### config.mk
export PLATFORM = asap7
export DESIGN_NAME = oam_dma
export DESIGN_NICKNAME = d
export VERILOG_FILES = /design/src/rtl/oam_dma_pkg.sv /design/src/rtl/oam_dma.sv
export SDC_FILE = /design/constraint.sdc
export NUM_CORES = 1
export LEC_CHECK = 0
export BUFFER_PORTS_ARGS = -buffer_cell BUFx2_ASAP7_75t_R
export CORE_ASPECT_RATIO = 2
export CORE_MARGIN = 1.5
export CORE_UTILIZATION = 42
export CORNER = TC
export CTS_CLUSTER_DIAMETER = 25
export CTS_CLUSTER_SIZE = 12
export DETAILED_ROUTE_END_ITERATION = 8
export PLACE_DENSITY = 0.67
export REMOVE_ABC_BUFFERS = 1
export SYNTH_ARGS = -nofsm -noshare
export SYNTH_HDL_FRONTEND = slang
export SYNTH_SLANG_ARGS = --single-unit
### constraint.sdc
# times in ps, capacitances in fF
create_clock -name i_clk -period 800 [get_ports i_clk]
set_clock_uncertainty 5 [all_clocks]
set_input_delay 80 -clock i_clk [delete_from_list [all_inputs] [get_ports i_clk]]
set_output_delay 80 -clock i_clk [all_outputs]
set_load 0.5 [all_outputs]
### src/rtl/oam_dma_pkg.sv
// Shared definitions for the sprite DMA engine: FSM encoding, PPU register
// selects and the transfer length.
package oam_dma_pkg;

    typedef enum logic [2:0] {
        ST_IDLE  = 3'd0,
        ST_HALT  = 3'd1,
        ST_ALIGN = 3'd2,
        ST_READ  = 3'd3,
        ST_WRITE = 3'd4
    } dma_state_e;

    localparam int DMA_LENGTH = 256;
    localparam logic [7:0] LAST_INDEX = 8'(DMA_LENGTH - 1);

    // PPU register selects, also used by the PPU register bank decode.
    localparam logic [2:0] RS_PPUCTRL   = 3'd0;
    localparam logic [2:0] RS_PPUMASK   = 3'd1;
    localparam logic [2:0] RS_PPUSTATUS = 3'd2;
    localparam logic [2:0] RS_OAMADDR   = 3'd3;
    localparam logic [2:0] RS_OAMDATA   = 3'd4;
    localparam logic [2:0] RS_PPUSCROLL = 3'd5;
    localparam logic [2:0] RS_PPUADDR   = 3'd6;
    localparam logic [2:0] RS_PPUDATA   = 3'd7;

endpackage

### src/rtl/oam_dma.sv
// Sprite DMA: halts the CPU and copies page $P00-$PFF into OAM through OAMDATA writes.
// All state, including the outputs, updates on the falling edge of i_clk.
module oam_dma
    import oam_dma_pkg::*;
(
    input  logic        i_clk,
    input  logic        i_reset,
    input  logic        i_cs_n,
    input  logic        i_rw,
    input  logic [7:0]  i_data,
    output logic        o_cpu_rdy,
    output logic        o_bus_master,
    output logic [15:0] o_address,
    output logic        o_rw,
    output logic        o_ppu_cs_n,
    output logic [2:0]  o_ppu_rs,
    output logic        o_ppu_rw,
    output logic [7:0]  o_ppu_data,
    output logic        o_busy
);

    dma_state_e  state_q, state_d;
    logic [7:0]  page_q, page_d;
    logic [7:0]  index_q, index_d;
    logic [7:0]  latch_q, latch_d;
    logic        odd_q, odd_d;

    logic        cpu_rdy_d, bus_master_d, rw_d, ppu_cs_n_d, ppu_rw_d, busy_d;
    logic [15:0] address_d;
    logic [2:0]  ppu_rs_d;
    logic [7:0]  ppu_data_d;

    always_comb begin
        state_d = state_q;
        page_d  = page_q;
        index_d = index_q;
        latch_d = latch_q;
        odd_d   = ~odd_q;

        case (state_q)
            ST_IDLE: begin
                if (!i_cs_n && !i_rw) begin
                    page_d  = i_data;
                    state_d = ST_HALT;
                end
            end
            // An odd cycle in HALT costs one extra ALIGN cycle before the first read.
            ST_HALT:  state_d = odd_q ? ST_ALIGN : ST_READ;
            ST_ALIGN: state_d = ST_READ;
            ST_READ: begin
                latch_d = i_data;
                state_d = ST_WRITE;
            end
            ST_WRITE: begin
                index_d = index_q + 8'd1;
                state_d = (index_q == LAST_INDEX) ? ST_IDLE : ST_READ;
            end
            default: state_d = ST_IDLE;
        endcase

        // Outputs are decoded from the next state so they register alongside it.
        cpu_rdy_d    = (state_d == ST_IDLE);
        busy_d       = (state_d != ST_IDLE);
        bus_master_d = (state_d == ST_READ) || (state_d == ST_WRITE);
        address_d    = (state_d == ST_READ) ? {page_d, index_d} : 16'h0000;
        rw_d         = 1'b1;
        ppu_cs_n_d   = (state_d != ST_WRITE);
        ppu_rs_d     = (state_d == ST_WRITE) ? RS_OAMDATA : 3'd0;
        ppu_rw_d     = (state_d != ST_WRITE);
        ppu_data_d   = (state_d == ST_WRITE) ? latch_d : 8'h00;
    end

    always_ff @(negedge i_clk) begin
        if (i_reset) begin
            state_q      <= ST_IDLE;
            page_q       <= 8'h00;
            index_q      <= 8'h00;
            latch_q      <= 8'h00;
            odd_q        <= 1'b0;
            o_cpu_rdy    <= 1'b1;
            o_bus_master <= 1'b0;
            o_address    <= 16'h0000;
            o_rw         <= 1'b1;
            o_ppu_cs_n   <= 1'b1;
            o_ppu_rs     <= 3'd0;
            o_ppu_rw     <= 1'b1;
            o_ppu_data   <= 8'h00;
            o_busy       <= 1'b0;
        end else begin
            state_q      <= state_d;
            page_q       <= page_d;
            index_q      <= index_d;
            latch_q      <= latch_d;
            odd_q        <= odd_d;
            o_cpu_rdy    <= cpu_rdy_d;
            o_bus_master <= bus_master_d;
            o_address    <= address_d;
            o_rw         <= rw_d;
            o_ppu_cs_n   <= ppu_cs_n_d;
            o_ppu_rs     <= ppu_rs_d;
            o_ppu_rw     <= ppu_rw_d;
            o_ppu_data   <= ppu_data_d;
            o_busy       <= busy_d;
        end
    end

endmodule

### asap7_excerpts/config.mk
# Excerpt of asap7/config.mk
# The design's config.mk overrides what is set with ?=.
export DONT_USE_CELLS          = *x1p*_ASAP7* *xp*_ASAP7*
export DONT_USE_CELLS          += SDF* ICG*
export IO_PLACER_H             ?= M4
export IO_PLACER_V             ?= M5
export MIN_ROUTING_LAYER       ?= M2
export MIN_CLK_ROUTING_LAYER   ?= M4
export MAX_ROUTING_LAYER       ?= M7
### asap7_excerpts/tech.lef
# Excerpt of asap7/lef/asap7_tech_1x_201209.lef
LAYER M2
  TYPE ROUTING ;
  DIRECTION HORIZONTAL ;
  WIDTH 0.018 ;
  PITCH 0.045 0.036 ;
END M2
LAYER M3
  TYPE ROUTING ;
  DIRECTION VERTICAL ;
  PITCH 0.036 ;
  WIDTH 0.018 ;
END M3
LAYER M4
  TYPE ROUTING ;
  DIRECTION HORIZONTAL ;
  PITCH 0.048 ;
  WIDTH 0.024 ;
END M4
LAYER M5
  TYPE ROUTING ;
  DIRECTION VERTICAL ;
  PITCH 0.048 ;
  WIDTH 0.024 ;
END M5
LAYER M6
  TYPE ROUTING ;
  DIRECTION HORIZONTAL ;
  PITCH 0.064 ;
  WIDTH 0.032 ;
END M6
LAYER M7
  TYPE ROUTING ;
  DIRECTION VERTICAL ;
  PITCH 0.064 ;
  WIDTH 0.032 ;
  TYPE ROUTING ;
  DIRECTION VERTICAL ;
END M7
# Excerpt of asap7/lef/asap7sc7p5t_28_R_1x_220121a.lef
SITE asap7sc7p5t
  CLASS CORE ;
  SIZE 0.054 BY 0.270 ;
END asap7sc7p5t
### asap7_excerpts/setRC.tcl
# Excerpt of asap7/setRC.tcl
# Resistance in kohm and capacitance in fF, per um of wire. Final timing uses extracted values instead.
set_layer_rc -layer M2 -resistance 4.62311E-02 -capacitance 1.84542E-01
set_layer_rc -layer M3 -resistance 3.63251E-02 -capacitance 1.53955E-01
set_layer_rc -layer M4 -resistance 2.03083E-02 -capacitance 1.89434E-01
set_layer_rc -layer M5 -resistance 1.93005E-02 -capacitance 1.71593E-01
set_layer_rc -layer M6 -resistance 1.18619E-02 -capacitance 1.76146E-01
set_layer_rc -layer M7 -resistance 1.25311E-02 -capacitance 1.47030E-01
set_wire_rc -signal -resistance 3.23151E-02 -capacitance 1.73323E-01
set_wire_rc -clock -resistance 5.13971E-02 -capacitance 1.44549E-01
### asap7_excerpts/cells.lib
/* Parts of the Liberty data used for synthesis and timing (excerpt, values as in the source).
   Cells: for some kinds of gate, the type with the most instances after synthesis of the first run.
   All files have the units and conditions of the first. Other cells, attributes and tables are
   omitted. */
/* asap7/lib/NLDM/asap7sc7p5t_INVBUF_RVT_TT_nldm_220122.lib.gz */
library (asap7sc7p5t_INVBUF_RVT_TT_nldm_211120) {
  delay_model : table_lookup;
  capacitive_load_unit (1,ff);
  leakage_power_unit : "1pW";
  time_unit : "1ps";
  voltage_unit : "1V";
  nom_temperature : 25;
  nom_voltage : 0.7;
  operating_conditions (PVT_0P7V_25C) {
    process : 1;
    temperature : 25;
    voltage : 0.7;
  }
  cell (INVx1_ASAP7_75t_R) {
    area : 0.04374;
    leakage_power () {
      value : 51.1588;
    }
    pin (Y) {
      direction : output;
      function : "!A";
      max_capacitance : 46.08;
    }
    pin (A) {
      direction : input;
      capacitance : 0.619928;
      rise_capacitance : 0.619928;
      fall_capacitance : 0.619647;
    }
  }
}
/* asap7/lib/NLDM/asap7sc7p5t_SEQ_RVT_TT_nldm_220123.lib */
library (asap7sc7p5t_SEQ_RVT_TT_nldm_220123) {
  cell (DFFLQNx1_ASAP7_75t_R) {
    area : 0.2916;
    leakage_power () {
      value : 229.737;
    }
    pin (QN) {
      direction : output;
      function : "IQN";
      max_capacitance : 46.08;
    }
    pin (CLK) {
      direction : input;
      capacitance : 0.480775;
      rise_capacitance : 0.480263;
      fall_capacitance : 0.480775;
    }
    pin (D) {
      direction : input;
      capacitance : 0.558335;
      rise_capacitance : 0.558335;
      fall_capacitance : 0.554823;
    }
    ff (IQN,IQNN) {
      clocked_on : "!CLK";
      next_state : "!D";
    }
  }
}
/* asap7/lib/NLDM/asap7sc7p5t_SIMPLE_RVT_TT_nldm_211120.lib.gz */
library (asap7sc7p5t_SIMPLE_RVT_TT_nldm_211120) {
  cell (AND2x2_ASAP7_75t_R) {
    area : 0.08748;
    leakage_power () {
      value : 149.786;
    }
    pin (Y) {
      direction : output;
      function : "(A * B)";
      max_capacitance : 92.16;
    }
    pin (A) {
      direction : input;
      capacitance : 0.483326;
      rise_capacitance : 0.483326;
      fall_capacitance : 0.470103;
    }
    pin (B) {
      direction : input;
      capacitance : 0.526322;
      rise_capacitance : 0.526025;
      fall_capacitance : 0.526322;
    }
  }
}
# Yosys cells after proc, flatten, opt, wreduce, memory -nomap -nowiden
# Cells that the tools add are included.
dict set report totals {
  ff_bits 59
  latch_bits 0
  ramBits 0
  rom_bits 0
  input_bits 12
  output_inout_bits 33
  word_cells 42
  memories 0
}
dict set report classes {
  addsub 1
  mul 0
  div_mod_pow 0
  n_lt_le_gt_ge 0
  eq_ne 8
  shift 0
  mux 9
  bitwise_logic 3
  n_reduce_logical 9
}
# op n
set ops {}
lappend ops {{$mux 8} 4}
lappend ops {{$pmux 3 s5} 1}
lappend ops {{$eq 3x2->1 const B} 3}
lappend ops {{$add 8x1->8 const B} 1}
lappend ops {{$eq 8x8->1 const B} 1}
lappend ops {{$eq 3x3->1 const B} 2}
lappend ops {{$logic_not 3->1} 2}
lappend ops {{$mux 3} 2}
lappend ops {{$reduce_or 2->1} 2}
lappend ops {{$eq 3x1->1 const B} 1}
lappend ops {{$ne 3x3->1 const B} 1}
lappend ops {{$not 1->1} 3}
lappend ops {{$reduce_bool 3->1} 1}
lappend ops {{$logic_not 1->1} 2}
lappend ops {{$mux 2} 1}
lappend ops {{$logic_and 1x1->1} 1}
lappend ops {{$logic_or 1x1->1} 1}
lappend ops {{$mux 1} 1}

# Longest topological paths before layout
# Gate-level depths: netlist of the first run.
dict set report depth {
  word_depth 7
  mapped_depth 6
  depth_no_buf 4
}

# Use of the excerpt's cells after synthesis of the first run
# cell_type n total_area_um2
set synth_cells_by_type {}
lappend synth_cells_by_type {DFFLQNx1 48 13.997}
lappend synth_cells_by_type {INVx1 42 1.837}
lappend synth_cells_by_type {AND2x2 12 1.050}
lappend synth_cells_by_type {{types not in the excerpt (28)} 89 10.250}
lappend synth_cells_by_type {{all cells} 191 27.133}

==> impl_metrics.yaml, run 1 <==
placed_design:
  dp_hpwl_um: 330
  port_buffers: 41
  dp.cells: 302
  postPlaceCellArea_um2: 31.4
  dp_worst_setup_slack_ps: 127
  globalplace.congestion: 0.479
routing:
  dr_wl_m4_um: 26
  wl_um: 428
  drc: 0
  dr.first_iter.drc_count: 21
  wl_m3_um: 216
  first_pass_iters: 2
  viasPerCell: 4.90
  ant_nets: 0
  vias: 1519
  m2_length_um: 153
  routedWlPerCell_um: 1.38
finish:
  multiInputGateArea_um2: 9.99
  final-seq-area_um2: 14.0
  final_cells: 310
  fin_area_um2: 32.2
  drive_gt1_share_pct: 37.3
  nNetsFinal: 239
  area_growth_syn_to_layout_pct: 18.6
  diodes: 0
  num-fill-cells: 348
timing:
  drv_slew: 0
  worst_pin_slew_ps: 110
  slew_headroom_pct: 65.7
  fin_ws_ps: 106
  tns_ps: 0
  finalHoldViolations: 0
  rsz0062_at_grt: "false"
  whs_ps: 53.8
  setup_viol: 0
synthesis:
  avgSynthCellArea_um2: 0.142
  ys_ff_latch: 48
  synth_seq_area_share_pct: 51.6
  yosysTopAreaCell: "DFFLQNx1"
  synth_most_common_cell: "DFFLQNx1"
  synthArstFlopShare_pct: 0
  synth_flop_cell: "DFFLQNx1"
  synth_commonest_cells: "DFFLQNx1 (48), INVx1 (42), AND2x2 (12), BUFx2 (12), AND4x1 (9)"
  netlist_instances: 191
  syn_area_um2: 27.1
  synthTopCellsByArea: "DFFLQNx1 (52%), INVx1 (6.8%), AOI211x1 (5.2%)"
  synth_cell_types: 31
  synth_top_area_share_pct: 51.6
  synth_warnings: 1
grt:
  grt_pass1_vias: 1588
  grt_pass1_wl_um: 712
  grt.overflow.total: 0
  grt_start_max_net_pins: 21
  globalRouteTotalUtil_pct: 4.46
power_and_ir_drop:
  p_sw_w: 0.0000367
  p_seq_share_pct: 56.7
  power_leakage_nw: 28.1
  switching_share_pct: 26.4
  ir_worst_vdd_v: 0.00224
  pwr-share-clk_pct: 26.8
  power.internal_w: 0.000102
  p_per_area_nw_per_um2: 4330
  combPwrFrac_pct: 16.5
run_status:
  outcome: "finished clean"
setup_path:
  endpoint_kind: "output port"
  critPathLaunchType: "register"
  cp_data_arrival_time_ps: 609
  crit_required_ps: 715
  rr_worst_depth: 4
  crit_fanout: 20
  path_class: "reg2out"
clocking:
  cts_sinks: 48
  clk_latency_ps: 61
  clkSlewWorstSetupHoldPaths_ps: 23
  numCtsBuffers: 5
  cts_tree: "done"
  h-tree-depth: 2
  hold_buffers: 0
  root_buffer: "BUFx4"
  cts_setup_buffers: 0
  ctsResizeCount: 0
  clockBufferDepth: 2
worst_hold_path:
  hp-class: "reg2reg"
  min_path_cells: 1
floorplanning:
  io_pins: 45
  die_y_um: 14.4
  dieArea_um2: 125
  coreArea_um2: 62.8
  initial_core_util_pct: 43.2
  std_cell_rows: 41
  die_w_um: 8.68
job:
  maxCapViolCount: 0
per-stage QoR:
stage          utilization (%)  power [W]
5_1_grt                   51.3   0.000144
3_3_place_gp              50.1   0.000105
3_5_place_dp              50.1   0.000105
2_1_floorplan                -  0.0000988
6_report                  51.3   0.000139
4_1_cts                   51.3   0.000141
power groups by stage:
| stage | registers [W] | logic, W | clock network (W) |
|---|---|---|---|
| after global placement | 0.0000817 | 0.0000233 | 0 |
| after floorplan | 0.0000817 | 0.0000171 | 0 |
| after detailed placement | 0.0000817 | 0.0000233 | 0 |
| after global routing | 0.0000792 | 0.0000246 | 0.0000406 |
| final | 0.0000790 | 0.0000230 | 0.0000373 |
| after CTS | 0.0000790 | 0.0000234 | 0.0000383 |
final cells by class:
class / instances / area share, %
multi-input combinational: 85 / 31.0
tie: 3 / 0.408
tap: 82 / 7.43
inverter: 42 / 5.71
timing repair buffer: 42 / 9.56
sequential: 48 / 43.5
clock buffer: 8 / 2.40
flip-flops by register name, indices dropped and copies added, names as in the netlist, 2 cells and up:
name / cells
index_q: 8
o_address: 16
o_ppu_data: 8
page_q: 8
state_q: 2
per-layer routing:
layer / part of all wire (%) / up-vias / track usage [%]
M2: 36 / 772 / 7.88
M3: 50 / 54 / 9.16
M4: 6.1 / 26 / 1.84
M7: 0 / - / 0
M5: 7.2 / 0 / 2.94
M6: 0 / 0 / 0
M1: - / 667 / -
final timing paths:
path                    start            end  slack, ps
setup reg to reg   index_q[1]  o_address[14]        511
hold reg to reg         odd_q          odd_q         54
setup / recovery  o_ppu_rs[2]    o_ppu_rs[2]        106
hold / removal          odd_q          odd_q         54
cells by family (layout without fill, tap and decap cells):
logic type                Yosys count  in the layout  share of synthesized area, %
buffers and inverters              56             92                          11.3
DFF                                48             48                          51.6
other                               2              3                         0.322
and+or+nand+nor                    65             65                          26.0
xor gates and xnor gates            4              4                          2.36
AOI/OAI and AO/OA                  16             16                          8.49
cells in the final DEF, fill, tap and decap left out, drive strengths merged:
cell	Yosys	layout
AND2	21	21
AND3	7	7
AND4	12	12
AO21	1	1
AOI21	4	4
AOI211	8	8
BUF	14	50
DFFLQN	48	48
INV	42	42
NAND2	3	3
NAND3	1	1
NOR2	5	5
NOR3	3	3
OA211	1	1
OAI21	2	2
OR3	5	5
OR4	5	5
OR5	3	3
TIEHI	1	1
TIELO	1	2
XNOR2	2	2
XOR2	2	2
critical path: stages (launching register included):
cell      delay, ps
DFFLQNx1         58
BUFx3            36
INVx1            27
BUFx2            24
No activity file was read; power rests on OpenSTA's default activity.
==> run 2, diff against run 1 <==
--- a/config.mk
+++ b/config.mk
@@ -13,7 +13,8 @@
 export CTS_CLUSTER_DIAMETER = 25
 export CTS_CLUSTER_SIZE = 12
 export DETAILED_ROUTE_END_ITERATION = 8
-export PLACE_DENSITY = 0.67
+export MAX_ROUTING_LAYER = M5
+export PLACE_DENSITY = 0.7
 export REMOVE_ABC_BUFFERS = 1
 export SYNTH_ARGS = -nofsm -noshare
 export SYNTH_HDL_FRONTEND = slang
==> constraint.sdc (replaced) <==
# times in ps, capacitances in fF
create_clock -name i_clk -period 610 [get_ports i_clk]
set_clock_uncertainty 5 [all_clocks]
set_input_delay 61 -clock i_clk [delete_from_list [all_inputs] [get_ports i_clk]]
set_output_delay 61 -clock i_clk [all_outputs]
set_load 0.5 [all_outputs]
==> run 2 against run 1 <==
Wire length rose by 4.2%; flip-flop and latch count did not move; sequential power up 32%; highest routed layer unchanged; die area unchanged; final area grew 0.27%; critical path type unchanged; largest cell class unchanged; critical endpoint unchanged.
==> impl_metrics.yaml, run 2 (same netlist as run 1, synthesis figures left out) <==
finish:
  diodes: 0
  area_growth_syn_to_layout_pct: 19.0
  drive_gt1_share_pct: 37.6
  final_util_pct: 51.4
  nNetsFinal: 240
  regMostFlops: "o_address"
  final_cell_mix: "DFFLQNx1 (48), BUFx2 (43), INVx1 (42)"
  largest_reg_flops: 16
  final_common_cell: "DFFLQNx1"
  final_cells: 311
grt:
  globalRouteTotalUtil_pct: 5.98
  grt_pass1_vias: 1590
  grt_pass1_wl_um: 719
  grt.overflow.total: 0
  grt_start_max_net_pins: 20
setup_path:
  reg2reg_from: "index_q[3]"
  cpPeakStageDelay_ps: 62
  slowest_stage: "DFFLQNx1"
  crit_fanout: 4
  critPathLaunchType: "register"
  crit_path_start: "o_ppu_rs[2]"
  path_class: "reg2out"
  endpoint_kind: "output port"
  cp_cell_sequence: "INVx1 -> BUFx2"
  crit_required_ps: 544
  cp_data_arrival_time_ps: 474
routing:
  routedWlPerCell_um: 1.43
  vias: 1585
  viasPerCell: 5.10
  first_pass_iters: 3
  drc: 0
  m2_length_um: 155
  wl_m3_um: 229
  wl_um: 446
  dr.first_iter.drc_count: 22
  ant_nets: 0
  dr.max_layer_used: "M5"
  dr_wl_m4_um: 26
floorplanning:
  io_pins: 45
  coreArea_um2: 62.8
  std_cell_rows: 41
  dieArea_um2: 125
  die_y_um: 14.4
  die_w_um: 8.68
  initial_core_util_pct: 43.2
clocking:
  clk_latency_ps: 62
  cts_tree: "done"
  numCtsBuffers: 5
  ctsResizeCount: 0
  h-tree-depth: 2
  cts_sinks: 48
  hold_buffers: 0
  clkSlewWorstSetupHoldPaths_ps: 23
  cts_setup_buffers: 0
  clockBufferDepth: 2
  root_buffer: "BUFx4"
placed_design:
  globalplace.congestion: 0.507
  dp_hpwl_um: 349
  dp.cells: 303
  port_buffers: 41
  dp_worst_setup_slack_ps: 71.3
run_status:
  outcome: "finished clean"
timing:
  finalHoldViolations: 0
  fin_ws_ps: 69.5
  drv_slew: 0
  rsz0062_at_grt: "false"
  slew_headroom_pct: 65.9
  setup_viol: 0
  worst_pin_slew_ps: 109
  tns_ps: 0
power_and_ir_drop:
  p_sw_w: 0.0000485
  combPwrFrac_pct: 16.7
  power_leakage_nw: 28.2
  ir_worst_vdd_v: 0.00354
  p_per_area_nw_per_um2: 5670
  p_seq_share_pct: 56.6
  power_w: 0.000183
  power.internal_w: 0.000134
  pwr-share-clk_pct: 26.7
  switching_share_pct: 26.5
worst_hold_path:
  hp-start: "odd_q"
  hp-class: "reg2reg"
job:
  maxCapViolCount: 0
## run 2: metal layers
layer  vias to the layer above  global-route usage (%)
M3                          79                    9.25
M1                         669                       -
M5                           0                    3.32
M7                           -                       -
M4                          30                    1.71
M2                         807                    8.23
M6                           0                       -
## run 2: cell type report
| class | count | area [um2] |
|---|---|---|
| clock buffers | 8 | 0.773 |
| tie cells | 3 | 0.131 |
| multi-input cells | 85 | 9.99 |
| inverters | 42 | 1.84 |
| well taps | 82 | 2.39 |
| repair buffers | 43 | 3.16 |
| flip-flops and latches | 48 | 14.0 |
| fillers | 360 | 30.5 |
## run 2: power groups by stage
stage               Sequential (W)  Clock [W]  Combinational (W)
floorplan                 0.000107          0          0.0000224
finish                    0.000104  0.0000489          0.0000305
detailed placement        0.000107          0          0.0000308
CTS                       0.000104  0.0000501          0.0000308
global placement          0.000107          0          0.0000307
global route              0.000104  0.0000529          0.0000324
## run 2: final timing paths
check / slack [ps] / to / cells past startpoint
worst max register to register: 321 / o_address[8] / 4
worst max-delay path: 70 / o_ppu_rs[2] / 2
worst min-delay path: 54 / odd_q / 1
worst min register to register: 54 / odd_q / 1
## run 2: through the flow
step,area (um2),hold slack (ps)
finish,32.3,53.9
global route,32.3,56.1
CTS,32.3,53.9
detailed placement,31.5,52.5
global placement,31.5,51.9
floorplan,26.0,49.6
## run 2: worst max-delay path: cells and delay by family (launching register included)
family | cells | cell delay, ps
buffers and inverters | 2 | 46
flip-flops | 1 | 62
==> run 3, diff against run 2 <==
--- a/config.mk
+++ b/config.mk
@@ -6,15 +6,16 @@
 export NUM_CORES = 1
 export LEC_CHECK = 0
 export BUFFER_PORTS_ARGS = -buffer_cell BUFx2_ASAP7_75t_R
+export CAP_MARGIN = 40
 export CORE_ASPECT_RATIO = 2
 export CORE_MARGIN = 1.5
-export CORE_UTILIZATION = 42
+export CORE_UTILIZATION = 40
 export CORNER = TC
 export CTS_CLUSTER_DIAMETER = 25
 export CTS_CLUSTER_SIZE = 12
 export DETAILED_ROUTE_END_ITERATION = 8
 export MAX_ROUTING_LAYER = M5
-export PLACE_DENSITY = 0.7
+export PLACE_DENSITY = 0.67
 export REMOVE_ABC_BUFFERS = 1
 export SYNTH_ARGS = -nofsm -noshare
 export SYNTH_HDL_FRONTEND = slang
==> run 3 against run 2 <==
Die area increased by 3.6%; clock-buffer cell count decreased by 1; global-route usage decreased by 0.069 points; final cell count increased by 0.32%; register-to-register slack got worse by 2 ps; clock power increased by 3%; flip-flop and latch count unchanged; largest power group unchanged.
==> impl_metrics.yaml, run 3 (same netlist as run 1, synthesis figures left out) <==
timing:
  whs_ps: 54.4
  worst_pin_slew_ps: 108
  tns_ps: 0
  slew_headroom_pct: 66.3
  rsz0062_at_grt: "false"
  finalHoldViolations: 0
  setup_viol: 0
  drv_slew: 0
job:
  maxCapViolCount: 0
routing:
  viasPerCell: 4.88
  vias: 1524
  first_pass_iters: 2
  wl_um: 446
  dr.first_iter.drc_count: 14
  routedWlPerCell_um: 1.43
  ant_nets: 0
  drc: 0
clocking:
  clkSlewWorstSetupHoldPaths_ps: 23
  clk_latency_ps: 61
  hold_buffers: 0
  h-tree-depth: 2
  numCtsBuffers: 5
  root_buffer: "BUFx4"
  cts_setup_buffers: 0
  ctsResizeCount: 0
  cts_sinks: 48
  clockBufferDepth: 2
  cts_tree: "done"
setup_path:
  cp_data_arrival_time_ps: 474
  reg2reg_from: "index_q[3]"
  crit_required_ps: 544
  crit_fanout: 4
  path_class: "reg2out"
  ff2ff_setup_slack_ps: 319
  endpoint_kind: "output port"
  critPathLaunchType: "register"
  rr_worst_depth: 4
  crit_path_start: "o_ppu_rs[2]"
  r2r_end: "o_address[14]"
grt:
  grt_pass1_vias: 1552
  grt.m2_usage_pct: 7.19
  grt_pass1_wl_um: 713
  grt.overflow.total: 0
  use_m3_pct: 10.1
  grt_start_max_net_pins: 20
  gr-usage-m4_pct: 1.72
  globalRouteTotalUtil_pct: 5.91
  top_usage_layer: "M3"
run_status:
  outcome: "finished clean"
finish:
  final_common_cell: "DFFLQNx1"
  largest_reg_flops: 16
  diodes: 0
  fin_area_um2: 32.4
  area_growth_syn_to_layout_pct: 19.2
  final_cell_mix: "DFFLQNx1 (48), INVx1 (42), BUFx2 (42)"
  regMostFlops: "o_address"
  nNetsFinal: 240
  drive_gt1_share_pct: 37.3
placed_design:
  globalplace.congestion: 0.501
  port_buffers: 41
  dp_hpwl_um: 368
  postPlaceCellArea_um2: 31.6
worst_hold_path:
  hp-start: "odd_q"
  hp-class: "reg2reg"
  hold_path_end: "odd_q"
  min_path_cells: 1
power_and_ir_drop:
  ir_worst_vdd_v: 0.00296
  power_leakage_nw: 28.3
  p_per_area_nw_per_um2: 5710
floorplanning:
  std_cell_rows: 42
  die_w_um: 8.82
  coreArea_um2: 65.5
  dieArea_um2: 129
  io_pins: 45
  initial_core_util_pct: 41.4
  die_y_um: 14.6
run 3: worst max-delay path by stage:
stage	endpoint	slack [ps]	cells after the start
5_1_grt	o_ppu_rs[2]	61	2
2_1_floorplan	o_ppu_rs[2]	105	1
4_1_cts	o_ppu_rs[2]	67	2
3_5_place_dp	o_address[11]	71	4
3_3_place_gp	o_address[11]	72	4
6_report	o_ppu_rs[2]	70	2
run 3: stage by stage:
step	setup slack (ps)	total power [W]	cells	util, %
floorplan	105	0.000130	178	-
global placement	72.2	0.000138	305	48.2
detailed placement	71.2	0.000138	305	48.2
CTS	66.7	0.000187	312	49.4
global route	61.0	0.000191	312	49.4
finish	69.9	0.000185	312	49.4
run 3: worst max-delay path: stages, from the launching register on:
cell and delay [ps]:
DFFLQNx1 62, INVx1 22, BUFx2 23
run 3: per-layer routing:
layer  vias to the layer above  wire length [um]
M6                           0                 0
M7                           -                 0
M4                          32                22
M3                          52               238
M1                         668                 -
M2                         772               148
M5                           0                37
run 3: where the power goes:
group | switching (W) | internal, W | total (W)
combinational | 0.0000175 | 0.0000129 | 0.0000303
sequential | 0.00000313 | 0.000101 | 0.000104
clock | 0.0000272 | 0.0000234 | 0.0000506
total | 0.0000478 | 0.000137 | 0.000185
run 3: area by class of cell:
class                      count  area [um2]
clock buffer                   7       0.787
fill                         376        33.2
inverter                      42        1.84
multi-input combinational     85        9.99
sequential                    48        14.0
tap                           84        2.45
tie                            3       0.131
timing repair buffer          43        3.16
